`src/rtl/gpio_flicker_host.sv`:
```
// ============================================================================
//  Module      : gpio_flicker_host
//  Description : Host side of a two-flicker GPIO handshake. Sends a start/end
//                byte pair, then buffers the returned byte stream in a FIFO.
//  Revision    : 1.0 - initial release
// ============================================================================
`default_nettype none

module gpio_flicker_host #(
  parameter int FIFO_DEPTH = 16,
  parameter int TIMEOUT    = 65535
) (
  input  logic        clk,
  input  logic        rst_n,
  input  logic        cmd_valid,
  output logic        cmd_ready,
  input  logic [7:0]  cmd_start,
  input  logic [7:0]  cmd_end,
  output logic [31:0] gpio_in_o,
  input  logic [31:0] gpio_out_i,
  output logic        rd_valid,
  output logic [7:0]  rd_data,
  input  logic        rd_en,
  output logic        busy,
  output logic        done,
  output logic        err
);

  localparam int              C_AW   = (FIFO_DEPTH > 1) ? $clog2(FIFO_DEPTH) : 1;
  localparam int              C_TW   = $clog2(TIMEOUT + 1);
  localparam logic [C_TW-1:0] C_TLIM = C_TW'(TIMEOUT - 1);
  localparam logic [C_AW:0]   C_FULL = (C_AW + 1)'(FIFO_DEPTH);

  typedef enum logic [2:0] {
    S_IDLE      = 3'd0,
    S_SEND_A_HI = 3'd1,
    S_SEND_A_LO = 3'd2,
    S_SEND_B_HI = 3'd3,
    S_SEND_B_LO = 3'd4,
    S_RECV_WAIT = 3'd5,
    S_RECV_ACK  = 3'd6
  } state_t;

  state_t          r_state;
  logic [1:0]      r_sync1;
  logic [1:0]      r_sync2;
  logic [7:0]      r_end;
  logic [7:0]      r_n;
  logic [C_TW-1:0] r_tcnt;
  logic            r_wflk;
  logic            r_rflk;
  logic [7:0]      r_data;
  logic            r_done;
  logic            r_err;

  logic [7:0]      r_mem [FIFO_DEPTH];
  logic [C_AW-1:0] r_wptr;
  logic [C_AW-1:0] r_rptr;
  logic [C_AW:0]   r_count;

  logic w_pw;
  logic w_pr;
  logic w_full;
  logic w_empty;
  logic w_push;
  logic w_pop;
  logic w_adv;
  logic w_count_en;
  logic w_tmo;
  logic w_unused;

  assign w_pw     = r_sync2[1];
  assign w_pr     = r_sync2[0];
  assign w_full   = (r_count == C_FULL);
  assign w_empty  = (r_count == '0);
  assign w_unused = &{1'b0, gpio_out_i[31:10]};

  // w_adv is the progress condition of the current state; every advance is a state change.
  always_comb begin
    w_adv = 1'b0;
    case (r_state)
      S_SEND_A_HI: w_adv = w_pr;
      S_SEND_A_LO: w_adv = !w_pr;
      S_SEND_B_HI: w_adv = w_pr;
      S_SEND_B_LO: w_adv = !w_pr;
      S_RECV_WAIT: w_adv = w_pw && !w_full;
      S_RECV_ACK:  w_adv = !w_pw;
      default:     w_adv = 1'b0;
    endcase
  end

  assign w_count_en = (r_state != S_IDLE) && !((r_state == S_RECV_WAIT) && w_full);
  assign w_tmo      = w_count_en && (r_tcnt == C_TLIM);
  assign w_push     = (r_state == S_RECV_WAIT) && w_adv;
  assign w_pop      = rd_en && !w_empty;

  assign cmd_ready = (r_state == S_IDLE);
  assign busy      = (r_state != S_IDLE);
  assign done      = r_done;
  assign err       = r_err;
  assign gpio_in_o = {22'd0, r_wflk, r_rflk, r_data};
  assign rd_valid  = !w_empty;
  assign rd_data   = w_empty ? 8'd0 : r_mem[r_rptr];

  always_ff @(posedge clk or negedge rst_n) begin
    if (!rst_n) begin
      r_state <= S_IDLE;
      r_sync1 <= '0;
      r_sync2 <= '0;
      r_end   <= '0;
      r_n     <= '0;
      r_tcnt  <= '0;
      r_wflk  <= 1'b0;
      r_rflk  <= 1'b0;
      r_data  <= '0;
      r_done  <= 1'b0;
      r_err   <= 1'b0;
    end else begin
      r_sync1 <= gpio_out_i[9:8];
      r_sync2 <= r_sync1;
      r_done  <= 1'b0;
      if (w_adv) begin
        r_tcnt <= '0;
      end else if (w_count_en) begin
        r_tcnt <= r_tcnt + 1'b1;
      end

      if (w_tmo && !w_adv) begin
        r_state <= S_IDLE;
        r_err   <= 1'b1;
        r_wflk  <= 1'b0;
        r_rflk  <= 1'b0;
        r_data  <= '0;
        r_tcnt  <= '0;
      end else begin
        case (r_state)
          S_IDLE: begin
            if (cmd_valid) begin
              r_end   <= cmd_end;
              r_n     <= (cmd_end > cmd_start) ? (cmd_end - cmd_start) : 8'd0;
              r_err   <= 1'b0;
              r_data  <= cmd_start;
              r_wflk  <= 1'b1;
              r_state <= S_SEND_A_HI;
            end
          end
          S_SEND_A_HI: begin
            if (w_pr) begin
              r_wflk  <= 1'b0;
              r_state <= S_SEND_A_LO;
            end
          end
          S_SEND_A_LO: begin
            if (!w_pr) begin
              r_data  <= r_end;
              r_wflk  <= 1'b1;
              r_state <= S_SEND_B_HI;
            end
          end
          S_SEND_B_HI: begin
            if (w_pr) begin
              r_wflk  <= 1'b0;
              r_state <= S_SEND_B_LO;
            end
          end
          S_SEND_B_LO: begin
            if (!w_pr) begin
              r_data <= '0;
              if (r_n != 8'd0) begin
                r_state <= S_RECV_WAIT;
              end else begin
                r_state <= S_IDLE;
                r_done  <= 1'b1;
              end
            end
          end
          S_RECV_WAIT: begin
            if (w_adv) begin
              r_rflk  <= 1'b1;
              r_state <= S_RECV_ACK;
            end
          end
          S_RECV_ACK: begin
            if (!w_pw) begin
              r_rflk <= 1'b0;
              r_n    <= r_n - 8'd1;
              if (r_n == 8'd1) begin
                r_state <= S_IDLE;
                r_done  <= 1'b1;
              end else begin
                r_state <= S_RECV_WAIT;
              end
            end
          end
          default: r_state <= S_IDLE;
        endcase
      end
    end
  end

  // Payload storage carries no reset; validity is tracked by the pointers and count.
  always_ff @(posedge clk) begin
    if (w_push) begin
      r_mem[r_wptr] <= gpio_out_i[7:0];
    end
  end

  always_ff @(posedge clk or negedge rst_n) begin
    if (!rst_n) begin
      r_wptr  <= '0;
      r_rptr  <= '0;
      r_count <= '0;
    end else begin
      if (w_push) begin
        r_wptr <= r_wptr + 1'b1;
      end
      if (w_pop) begin
        r_rptr <= r_rptr + 1'b1;
      end
      case ({w_push, w_pop})
        2'b10:   r_count <= r_count + 1'b1;
        2'b01:   r_count <= r_count - 1'b1;
        default: r_count <= r_count;
      endcase
    end
  end

endmodule

`default_nettype wire

```
`config.mk`:
```
export PLATFORM = asap7
export DESIGN_NAME = gpio_flicker_host
export DESIGN_NICKNAME = d
export VERILOG_FILES = /design/src/rtl/gpio_flicker_host.sv
export SDC_FILE = /design/constraint.sdc
export NUM_CORES = 1
export LEC_CHECK = 0
export ABC_CLOCK_PERIOD_IN_PS = 260
export BUFFER_PORTS_ARGS = -buffer_cell BUFx2_ASAP7_75t_R
export CAP_MARGIN = 20
export CORE_ASPECT_RATIO = 0.9
export CORE_MARGIN = 1
export CORE_UTILIZATION = 55
export CORNER = BC
export DETAILED_ROUTE_END_ITERATION = 8
export PLACE_DENSITY = 0.79
export RECOVER_POWER = 50
export SYNTH_ARGS = -nofsm -noshare
export SYNTH_HDL_FRONTEND = slang
export SYNTH_SLANG_ARGS = --single-unit
```
`constraint.sdc`:
```
# times in ps, capacitances in fF
create_clock -name clk -period 260 [get_ports clk]
set_input_delay 26 -clock clk [delete_from_list [all_inputs] [get_ports clk]]
set_output_delay 26 -clock clk [all_outputs]
set_load 0.5 [all_outputs]
```
# Yosys cells after proc, flatten, opt, wreduce, memory -nomap -nowiden
# Memories as Yosys holds them, arrays and structs flattened.
# Cells that the tools add are included.
# Widths: inputs -> output; s select.
[totals] inputBits=52 regBits=64 memories=1 ram_bits=128 out_inout_bits=45
[memory_table] name="r_mem" words=16 width=8 read_ports=1 rd_ports_with_merged_regs=0 write_ports=1 line_no="56" text="logic [7:0] r_mem [FIFO_DEPTH];"
[op_classes] bitwise_logic=1 n_mux=46 n_eq_ne=21 n_addsub=7 reduce_logical=34 order_cmp=1
[op_table] cell="$mux 8" count=8
[op_table] cell="$mux 16" count=3
[op_table] cell="$mux 3" count=10
[op_table] cell="$pmux 8 s3" count=1
[op_table] cell="$pmux 3 s7" count=1
[op_table] cell="$mux 1" count=17
[op_table] cell="$add 16x1->16 const B" count=1
[op_table] cell="$eq 16x16->1 const B" count=1
[op_table] cell="$pmux 8 s2" count=1
[op_table] cell="$ne 3x3->1 const B" count=5
[op_table] cell="$reduce_and 4->1" count=3
[op_table] cell="$pmux 5 s2" count=1
[op_table] cell="$eq 3x3->1 const B" count=3
[op_table] cell="$reduce_bool 3->1" count=3
[op_table] cell="$add 4x1->4 const B" count=2
[op_table] cell="$eq 8x1->1 const B" count=1
[op_table] cell="$gt 8x8->1" count=1
[op_table] cell="$reduce_bool 2->1" count=4
[op_table] cell="$reduce_bool 4->1" count=2
[op_table] cell="$reduce_bool 8->1" count=1
[op_table] cell="$sub 8x1->8 const B" count=1
[op_table] cell="$sub 8x8->8" count=1
[op_table] cell="$logic_and 1x1->1" count=7
[op_table] cell="$reduce_and 7->1" count=1
[op_table] cell="other kinds (20)" count=31

# Longest topological paths before layout
# Gate-level depths: netlist of the first run.
[depth] depth_word=8 mapped_depth=11

# Worst setup path after synthesis of the first run
# Ideal clock, no wire load.
[synth_path] kind="flip-flop to flip-flop" from="register r_count[0]" to="register r_count[3]" synth_period_minus_slack_ps=270.7 arrival_time_ps=256.0 setup_ps=14.7 slack_ps=-10.7 stages_incl_launch_ff=12 path_cell_list="DFFASRHQNx1 -> AND4x1 -> AO21x1 -> OR2x2 -> BUFx3 -> NAND2x1 -> MAJx2 -> INVx1 -> FAx1 -> NOR2x1 -> AO21x1 -> XNOR2x2"
[synth_via] elab_chain_cells=7 word_cells_on_any_way=14 cone_classes="add/sub: 2; eq/ne: 3; mux: 2; reduce/logical: 7"
[synth_rtl] element="start, declared" line_no="59" text="logic [C_AW:0] r_count;"
[synth_rtl] element="start signal, assigned" line_no="221" text="2'b10: r_count <= r_count + 1'b1;"
[synth_rtl] element="start signal, assigned" line_no="222" text="2'b01: r_count <= r_count - 1'b1;"
[synth_rtl] element="start signal, assigned" line_no="223" text="default: r_count <= r_count;"
[synth_rtl] element="$eq 5x5->1" line_no="74" text="assign w_full = (r_count == C_FULL);"
[synth_rtl] element="$logic_not 1->1" line_no="86" text="S_RECV_WAIT: w_adv = w_pw && !w_full;"
[synth_rtl] element="$logic_and 1x1->1" line_no="86"
[synth_rtl] element="$pmux 1 s4" line_no="81" text="case (r_state)"
[synth_rtl] element="$logic_and 1x1->1" line_no="94" text="assign w_push = (r_state == S_RECV_WAIT) && w_adv;"
[synth_rtl] element="$eq 2x1->1 or $eq 2x2->1 (tied branches)" line_no="220" text="case ({w_push, w_pop})"
[synth_rtl] element="$pmux 5 s2 or $reduce_bool 2->1 (tied branches)"
# Parallel ways exist; a longest one is shown, timed or not.
# A chain may end at the register's enable or synchronous reset.

# Worst setup path after layout of the first run
[layout_path] from="register r_rptr[0]" to="output port rd_data[5]"
[layout_via] elab_chain_cells=2
[layout_rtl] element="start, declared" line_no="58" text="logic [C_AW-1:0] r_rptr;"
[layout_rtl] element="start signal, assigned" line_no="218" text="r_rptr <= r_rptr + 1'b1;"
[layout_rtl] element="$mem_v2 16x8"
[layout_rtl] element="$mux 8" line_no="103" text="assign rd_data = w_empty ? 8'd0 : r_mem[r_rptr];"
[layout_rtl] element="end, declared" line_no="22" text="output logic [7:0] rd_data,"
# Every way passes these cells.

==> results of run 1 <==
==> power groups by stage <==
stage | clock network [uW] | registers (uW) | logic, uW
2_1_floorplan | 0 | 1710 | 1990
3_3_place_gp | 0 | 1750 | 2250
3_5_place_dp | 0 | 1750 | 2270
4_1_cts | 1150 | 1710 | 2350
5_1_grt | 1180 | 1720 | 2490
6_report | 1150 | 1710 | 2380
==> path summary, 6_finish.rpt <==
check / end / startpoint / slack (ps) / cells after the start
worst min register to register: r_sync2[1]$_DFF_PN0_ / r_sync1[1]$_DFF_PN0_ / 29 / 1
max in group asynchronous: r_wptr[3]$_DFFE_PN0P_ / rst_n / 205 / 5
worst min-delay path: r_rptr[0]$_DFFE_PN0P_ / rd_en / 2 / 4
worst max register to register: r_count[3]$_DFFE_PN0P_ / r_count[1]$_DFFE_PN0P_ / 7 / 10
worst max-delay path: rd_data[5] / r_rptr[0]$_DFFE_PN0P_ / -28 / 8
min in group asynchronous: r_rptr[1]$_DFFE_PN0P_ / rst_n / 5 / 5
==> area by class of cell <==
| type | instances | area, um^2 |
|---|---|---|
| Multi-Input combinational cell | 745 | 76.2 |
| Clock inverter | 7 | 1.40 |
| Tap cell | 114 | 3.32 |
| Tie cell | 86 | 3.76 |
| Clock buffer | 24 | 6.02 |
| Sequential cell | 192 | 61.6 |
| Fill cell | 1333 | 99.2 |
| Timing Repair Buffer | 141 | 11.5 |
| Inverter | 123 | 5.41 |
==> stage by stage <==
step | utilization | std cells | total power, uW | area, um^2
global route | 0.630 | 1432 | 5390 | 169
detailed placement | 0.587 | 1351 | 4020 | 158
CTS | 0.630 | 1429 | 5210 | 169
global placement | 0.587 | 1351 | 4000 | 158
floorplan | - | 1252 | 3700 | 155
finish | 0.630 | 1432 | 5240 | 169
==> cells by family after synthesis <==
group	share of synthesized area
adder cells (fa/ha/maj)	0.00616
AND/OR/NAND/NOR	0.238
XOR/XNOR	0.0339
AO/OA/AOI/OAI	0.224
flip-flops	0.407
buffers and inverters	0.0903
other	0.000578
==> state kept, by name, indices dropped and copies added, names as in the netlist <==
register / cells
r_end: 8
r_mem: 128
r_state: 3
r_wptr: 4
r_sync1: 2
r_data: 8
r_count: 5
err: 1
done: 1
r_wflk: 1
r_n: 8
r_rflk: 1
r_tcnt: 16
r_sync2: 2
r_rptr: 4
==> worst min-delay path, delay by kind of cell <==
family / cells / cell delay, ps
XOR/XNOR: 1 / 20
buffers and inverters: 2 / 18
AND/OR/NAND/NOR: 1 / 13
==> cells in the final DEF, fill, tap and decap left out, drive strengths merged, types with 4 or more instances in the layout <==
| cell type | instances |
|---|---|
| OA211 | 75 |
| NOR2 | 12 |
| AO22 | 11 |
| TIELO | 22 |
| BUF | 165 |
| XOR2 | 9 |
| OR5 | 5 |
| OR2 | 15 |
| OAI21 | 9 |
| NAND2 | 217 |
| DFFHQN | 128 |
| AND2 | 14 |
| AND3 | 45 |
| AO21 | 40 |
| OR3 | 48 |
| AND4 | 16 |
| AO32 | 6 |
| DFFASRHQN | 64 |
| XNOR2 | 23 |
| MAJ | 4 |
| OA21 | 148 |
| TIEHI | 64 |
| INV | 127 |
| AND5 | 5 |
| OR4 | 19 |
==> per-layer routing <==
| layer | global-route usage | vias to the layer above | wire length, um |
|---|---|---|---|
| M7 | 0 | - | 0 |
| M3 | 0.199 | 678 | 1390 |
| M4 | 0.0214 | 68 | 296 |
| M1 | - | 4097 | - |
| M6 | 0 | 0 | 0 |
| M5 | 0.0235 | 0 | 68 |
| M2 | 0.240 | 5740 | 1100 |
==> what timing repair did <==
action	in CTS	in global routing
setup endpoints to repair	8	8
gates resized for setup	8	5
endpoints found under the hold margin	169	0
hold buffers	44	0
setup buffers	2	2
gates cloned	1	1
==> cell usage after synthesis, types with 2 or more instances <==
| cell | instances | area share |
|---|---|---|
| AND2x2 | 14 | 0.0081 |
| AND3x1 | 44 | 0.025 |
| AND4x1 | 16 | 0.011 |
| AND5x1 | 5 | 0.0039 |
| AO211x2 | 2 | 0.0031 |
| AO21x1 | 39 | 0.023 |
| AO221x1 | 3 | 0.0029 |
| AO22x1 | 11 | 0.0095 |
| AO31x2 | 3 | 0.0046 |
| AO32x1 | 6 | 0.0046 |
| AOI211x1 | 2 | 0.0023 |
| AOI21x1 | 3 | 0.0023 |
| BUFx2 | 78 | 0.038 |
| BUFx3 | 26 | 0.015 |
| BUFx6f | 2 | 0.0019 |
| DFFASRHQNx1 | 64 | 0.16 |
| DFFHQNx1 | 128 | 0.25 |
| FAx1 | 2 | 0.0027 |
| INVx1 | 120 | 0.035 |
| INVx2 | 3 | 0.0012 |
| MAJx2 | 4 | 0.0035 |
| NAND2x1 | 217 | 0.13 |
| NOR2x1 | 12 | 0.0069 |
| NOR3x1 | 3 | 0.0032 |
| OA211x2 | 75 | 0.058 |
| OA21x2 | 148 | 0.10 |
| OAI21x1 | 9 | 0.0069 |
| OAI22x1 | 3 | 0.0029 |
| OR2x2 | 14 | 0.0081 |
| OR3x1 | 48 | 0.028 |
| OR4x1 | 17 | 0.011 |
| OR4x2 | 2 | 0.0015 |
| OR5x1 | 5 | 0.0039 |
| XNOR2x2 | 23 | 0.024 |
| XOR2x2 | 9 | 0.0095 |
==> results.tsv, run 1 <==
metric	value	unit
failed_checks	setup timing	
core_region_area	268	um^2
cts-root-buf	BUFx4	
layout_setup_ws	-28.3	ps
async_flop_share	0.333	
ios	97	
htree_num_levels	4	
clkPwrFrac	0.219	
insertion_delay	65	ps
track_usage	0.0992	
grt_pass1_wl	4560	um
gp_congestion	0.556	
cp_slowest_stage_delay	46	ps
dp_slack	15.1	ps
netlist_area	151	um^2
antenna_left	0	
ys_warn_count	1	
clock_skew	4.21	ps
nets	1360	
power_density	31000	nW/um^2
internal_power	3470	uW
avgSynthCellArea	0.130	um^2
required	234	ps
fp.dieH	17.7	um
vias_per_cell	7.39	
grt_max_degree	41	
cp.arrival	262	ps
path_buf_inv	3	
hold_slack	1.82	ps
p_seq_frac	0.326	
die_w	19.5	um
drv_slew	0	
cp_max_fo	21	
setup_violations	8	
dieArea	346	um^2
hold_class	in2reg	
antennaDiodeCount	0	
path_class	reg2out	
numClockSinks	192	
ys_types	43	
path_clk_slew	14	ps
leakagePower	0.103	uW
fin_crit_sh	1.11	
maxSlewHeadroom	0.667	
postSynthCellCount	1168	
cp-start-kind	flip-flop	
end_kind	primary output	
grt_pass1_vias	9497	
final_layout_size_suffix_gt1_frac	0.360	
area_delta_synth_final	11.8	%
routedWlPerCell	1.99	um
first_pass_iters	4	
yosys_register_bits	192	
post-dp-hpwl	1810	um
fin_setup_tns	-212	ps
vias	10600	
port_buffers	52	
cts_buffers	17	
max_freq	3470	MHz
initial_core_util	0.564	
synth_ff_type	DFFHQNx1	
p_sw	1770	uW
worst_slew_pin_slew	107	ps
fin_crit	288	ps
path_delay_family	buffers and inverters	
combPwrFrac	0.455	
yosysSeqAreaShare	0.407	
cts_tree	done	
drv_cap	0	
first_iter_violations	244	
route.detailed.drc	0	
rows	57	
switching_share	0.338	
clock_path_buffers	2	
hold_violations	0	
cp_cell_sequence	BUFx6f > BUFx12f > NAND2x1 > OA211x2 > OR3x1 > AND3x1 > OA21x2 > BUFx2	
cp_slowest_cell	DFFASRHQNx1	
routed_wl	2850	um
grt_remaining_overflow	0	
status	complete, but fails checks	
ir_drop	0.0111	V
rsz0062_at_grt	yes	
Note: power is estimated with default switching activity, not from simulation.
==> run 2, diff against run 1 <==
--- a/config.mk
+++ b/config.mk
@@ -12,6 +12,7 @@
 export CORE_MARGIN = 1
 export CORE_UTILIZATION = 55
 export CORNER = BC
+export CTS_BUF_LIST = BUFx4_ASAP7_75t_R BUFx8_ASAP7_75t_R BUFx16f_ASAP7_75t_R
 export DETAILED_ROUTE_END_ITERATION = 8
 export PLACE_DENSITY = 0.79
 export RECOVER_POWER = 50
==> run 2 against run 1 <==
Utilization up 1.4 points. Largest cell class unchanged. Setup slack got worse by 17 ps. Highest routed layer unchanged. Sequential share of layout area down 0.77 points. Sequential power hardly changed. Critical path type unchanged. The run still ends with setup timing unresolved.
==> results.tsv, run 2 (synthesis gave the netlist of run 1 again) <==
metric	value	unit
status	complete, but fails checks	
failed_checks	setup timing	
cp-start-kind	flip-flop	
grt_max_degree	35	
finalNonFillerCells	1469	
top_register	r_mem	
gp_congestion	0.556	
routed_wl	2900	um
core_region_area	268	um^2
path_class	reg2out	
switching_share	0.337	
cts_tree	done	
internal_power	3600	uW
post-dp-hpwl	1810	um
cp_slowest_stage_delay	46	ps
power_density	31400	nW/um^2
reg.largest.list	r_mem x128, r_tcnt x16	
path_buf_inv	3	
p_sw	1830	uW
leakagePower	0.106	uW
grt_pass1_vias	9698	
dieArea	346	um^2
maxSlewHeadroom	0.633	
rows	57	
first_pass_iters	4	
clock_path_buffers	2	
layout_setup_ws	-45.5	ps
final_layout_size_suffix_gt1_frac	0.377	
dp_cells	1351	
p_seq_frac	0.315	
grt_remaining_overflow	0	
m2_length	1110	um
cts-root-buf	BUFx4	
antenna_left	0	
end_kind	primary output	
cp_cell_sequence	BUFx6f > BUFx12f > NAND2x1 > OA211x2 > OR3x1 > AND3x1 > OA21x2 > BUFx2	
worst_slew_pin_slew	117	ps
ir_drop	0.0130	V
cp_max_fo	21	
nets	1397	
combPwrFrac	0.446	
htree_num_levels	4	
first_iter_violations	239	
layout_common_cells	214 x NAND2x1, 148 x OA21x2, 138 x BUFx2	
initial_core_util	0.564	
largest_reg_flops	128	
vias	10800	
m3_length	1450	um
fp.dieH	17.7	um
vias_per_cell	7.36	
path_delay_family	buffers and inverters	
cp.arrival	280	ps
cp_slowest_cell	DFFASRHQNx1	
ios	97	
hold_violations	0	
placed_area	158	um^2
fin_crit_sh	1.18	
grt_pass1_wl	4660	um
area_delta_synth_final	14.2	%
clock_skew	8.76	ps
wl_m4	284	um
rsz0062_at_grt	yes	
fin_setup_tns	-372	ps
track_usage	0.101	
layout_commonest_cell	NAND2x1	
required	234	ps
routedWlPerCell	1.97	um
insertion_delay	83	ps
cts_buffers	17	
clkPwrFrac	0.239	
fin_crit	306	ps
path_clk_slew	13	ps
drv_slew	0	
drv_cap	0	
max_freq	3270	MHz
hold_class	in2reg	
port_buffers	52	
design_area	173	um^2
die_w	19.5	um
numClockSinks	192	
route.detailed.drc	0	
antennaDiodeCount	0	
setup_violations	10	
final_util	0.644	
-- run 2: cell types whose count changed in the layout (fill, tap and decap cells not counted) --
cell	change
BUFx3	+1
BUFx12	-2
BUFx10	-16
BUFx16f	+21
BUFx2	+36
INVx2	+2
BUFx24	-5
-- run 2: power by group through the flow --
stage / Sequential, uW / Clock (uW) / Combinational, uW
finish: 1710 / 1300 / 2420
floorplan: 1710 / 0 / 1990
global placement: 1750 / 0 / 2250
detailed placement: 1750 / 0 / 2270
CTS: 1710 / 1300 / 2400
global route: 1730 / 1340 / 2520
-- run 2: worst paths after layout --
check                                        from                endpoint  slack [ps]  cells after the start
max                         r_rptr[0]$_DFFE_PN0P_              rd_data[5]         -46                      8
min                                 gpio_out_i[2]   r_mem[8][2]$_DFFE_PP_           2                      4
max reg2reg                r_state[1]$_DFFE_PN0P_  r_mem[11][3]$_DFFE_PP_           5                      9
min reg2reg                  r_sync1[1]$_DFF_PN0_    r_sync2[1]$_DFF_PN0_          26                      1
max in group asynchronous                   rst_n   r_tcnt[8]$_DFFE_PN0P_         197                      7
min in group asynchronous                   rst_n    r_end[0]$_DFFE_PN0P_          21                      6
-- run 2: tightest hold or removal path, delay by kind of cell --
kind,cells,cell delay (ps)
AOI/OAI and AO/OA,1,21
buffers and inverters,3,47
-- run 2: routing by layer --
metal  part of all wire  track usage  vias up
M1                    -            -     4171
M2                 0.38        0.241     5890
M3                 0.50        0.208      674
M4                0.098       0.0223       75
M5                0.021       0.0221        0
M6                    0            0        0
M7                    0            0        -
-- run 2: stage by stage --
step	power [uW]	setup WS (ps)	hold WS, ps
floorplan	3700	0.957	9.10
global placement	4000	18.5	27.1
detailed placement	4020	15.1	27.1
CTS	5410	-40.6	1.13
global route	5590	-52.7	0.348
finish	5430	-45.5	1.77
-- run 2: final cells by class --
class	instances	area, um^2
Clock buffer	22	6.84
Clock inverter	9	1.52
Fill cell	1287	95.6
Inverter	123	5.41
Multi-Input combinational cell	745	76.2
Sequential cell	192	61.6
Tap cell	114	3.32
Tie cell	86	3.76
Timing Repair Buffer	178	14.3
-- run 2: timing repair --
item | CTS | global route
hold endpoints to repair | 185 | 0
pin swaps | 3 | 1
gates cloned | 2 | 0
gates resized for setup | 10 | 5
setup buffers | 2 | 3
hold buffers | 80 | 0
setup endpoints to repair | 8 | 9
==> run 3, diff against run 2 <==
--- a/config.mk
+++ b/config.mk
@@ -8,12 +8,12 @@
 export ABC_CLOCK_PERIOD_IN_PS = 260
 export BUFFER_PORTS_ARGS = -buffer_cell BUFx2_ASAP7_75t_R
 export CAP_MARGIN = 20
-export CORE_ASPECT_RATIO = 0.9
 export CORE_MARGIN = 1
 export CORE_UTILIZATION = 55
 export CORNER = BC
 export CTS_BUF_LIST = BUFx4_ASAP7_75t_R BUFx8_ASAP7_75t_R BUFx16f_ASAP7_75t_R
 export DETAILED_ROUTE_END_ITERATION = 8
+export GPL_ROUTABILITY_DRIVEN = 0
 export PLACE_DENSITY = 0.79
 export RECOVER_POWER = 50
 export SYNTH_ARGS = -nofsm -noshare
==> run 3 against run 2 <==
The flow still finishes with violations (setup timing). Utilization grew 0.15 points. Critical path depth grew 2. Power grew 1.8%. Critical path type unchanged. Sequential power is essentially flat. Largest power group unchanged. Worst hold slack lost 0.38 ps.
==> results.tsv, run 3 (synthesis gave the netlist of run 1 again) <==
metric	value	unit
m3_length	1460	um
reg.largest.list	r_mem x128, r_tcnt x16	
status	complete, but fails checks	
layout_setup_ws	-44.7	ps
initial_core_util	0.556	
cp.arrival	279	ps
max_freq	3280	MHz
htree_num_levels	4	
multi_input_area	76.1	um^2
failed_checks	setup timing	
post-dp-hpwl	1830	um
drv_slew	0	
top_register	r_mem	
switching_share	0.345	
cts_buffers	17	
core_region_area	272	um^2
maxSlewHeadroom	0.578	
m2_length	1130	um
end_kind	primary output	
clkPwrFrac	0.227	
vias	10900	
rows	61	
path_buf_inv	5	
nets	1408	
path_class	reg2out	
grt_pass1_wl	4620	um
finalNonFillerCells	1489	
antenna_left	0	
required	234	ps
wl_m4	280	um
setup_violations	10	
route.detailed.drc	0	
largest_reg_flops	128	
die_w	18.6	um
combPwrFrac	0.464	
drv_cap	0	
cpMostUsedCell	BUFx6f	
antennaDiodeCount	0	
fillers	1243	
fin_crit	305	ps
worst_slew_pin_slew	135	ps
dieArea	346	um^2
grt_remaining_overflow	0	
design_area	176	um^2
p_seq_frac	0.309	
cp_slowest_cell	DFFASRHQNx1	
layout_commonest_cell	NAND2x1	
cp_cell_sequence	BUFx6f > BUFx12f > BUFx6f > BUFx6f > NAND2x2 > OA211x2 > OR3x1 > AND3x1 > OA21x2 > BUFx3	
hold_violations	0	
p_sw	1910	uW
track_usage	0.102	
dp_slack	15.5	ps
fin_crit_sh	1.17	
ir_drop	0.0186	V
cp-start-kind	flip-flop	
routedWlPerCell	1.97	um
cp_max_fo	6	
fin_total_pwr	5530	uW
clock_skew	6.60	ps
rsz0062_at_grt	yes	
internal_power	3620	uW
seqCellArea	61.6	um^2
cts-root-buf	BUFx4	
clock_path_buffers	2	
layout_common_cells	216 x NAND2x1, 148 x OA21x2, 135 x BUFx2	
numClockSinks	192	
routed_wl	2940	um
leakagePower	0.107	uW
hold_class	in2reg	
dp_cells	1363	
placed_area	158	um^2
first_iter_violations	298	
power_density	31500	nW/um^2
grt_pass1_vias	9654	
fp.dieH	18.6	um
first_pass_iters	4	
insertion_delay	81	ps
cts_tree	done	
cp_slowest_stage_delay	45	ps
final_layout_size_suffix_gt1_frac	0.383	
grt_max_degree	42	
port_buffers	52	
vias_per_cell	7.29	
area_delta_synth_final	16.0	%
ios	97	
hold_slack	1.39	ps
path_clk_slew	16	ps
path_delay_family	buffers and inverters	
run 3: power groups by stage:
stage | combinational, uW | clock [uW] | sequential (uW)
final | 2560 | 1260 | 1710
after global routing | 2660 | 1300 | 1730
after CTS | 2390 | 1260 | 1710
after detailed placement | 2310 | 0 | 1740
after global placement | 2290 | 0 | 1740
after floorplan | 1990 | 0 | 1710
run 3: worst paths after layout:
path	from	to	slack (ps)	cells after the start
worst max register to register	r_count[2]$_DFFE_PN0P_	r_count[3]$_DFFE_PN0P_	2	10
worst max-delay path	r_rptr[0]$_DFFE_PN0P_	rd_data[7]	-45	10
worst min register to register	r_sync1[0]$_DFF_PN0_	r_sync2[0]$_DFF_PN0_	32	1
max in group asynchronous	rst_n	r_tcnt[7]$_DFFE_PN0P_	180	7
worst min-delay path	gpio_out_i[7]	r_mem[4][7]$_DFFE_PP_	1	4
min in group asynchronous	rst_n	r_end[5]$_DFFE_PN0P_	14	6
run 3: cell type report:
cell class,count,share of cell area
multi-input cells,745,0.433
flip-flops and latches,192,0.351
repair buffers,189,0.0924
clock buffers,19,0.0334
inverters,123,0.0309
tie cells,86,0.0214
well taps,122,0.0203
clock inverters,13,0.0179
run 3: worst register-to-register path, delay by kind of cell (launching register included):
kind                       cells  stage delay, ps
and+or+nand+nor                4              74
AOI/OAI and AO/OA              2              44
buffers and inverters          1               9
DFF                            1              51
xor gates and xnor gates       1              21
adders and majority gates      2              44
run 3: repair_timing:
action	CTS	global route
endpoints found under the hold margin	191	1
pin swaps	0	8
setup buffers	3	8
setup endpoints to repair	8	9
hold buffers	77	1
gates cloned	0	6
gates resized for setup	2	23
run 3: layer usage:
metal / share of wire / GRT usage
M3: 0.50 / 0.207
M2: 0.38 / 0.242
M7: 0 / 0
M4: 0.095 / 0.0234
M6: 0 / 0
M5: 0.023 / 0.0240
run 3: through the flow:
stage	setup TNS, ps	util
global placement	0	0.582
detailed placement	0	0.582
CTS	-338	0.637
global route	-463	0.645
floorplan	0	-
finish	-370	0.645
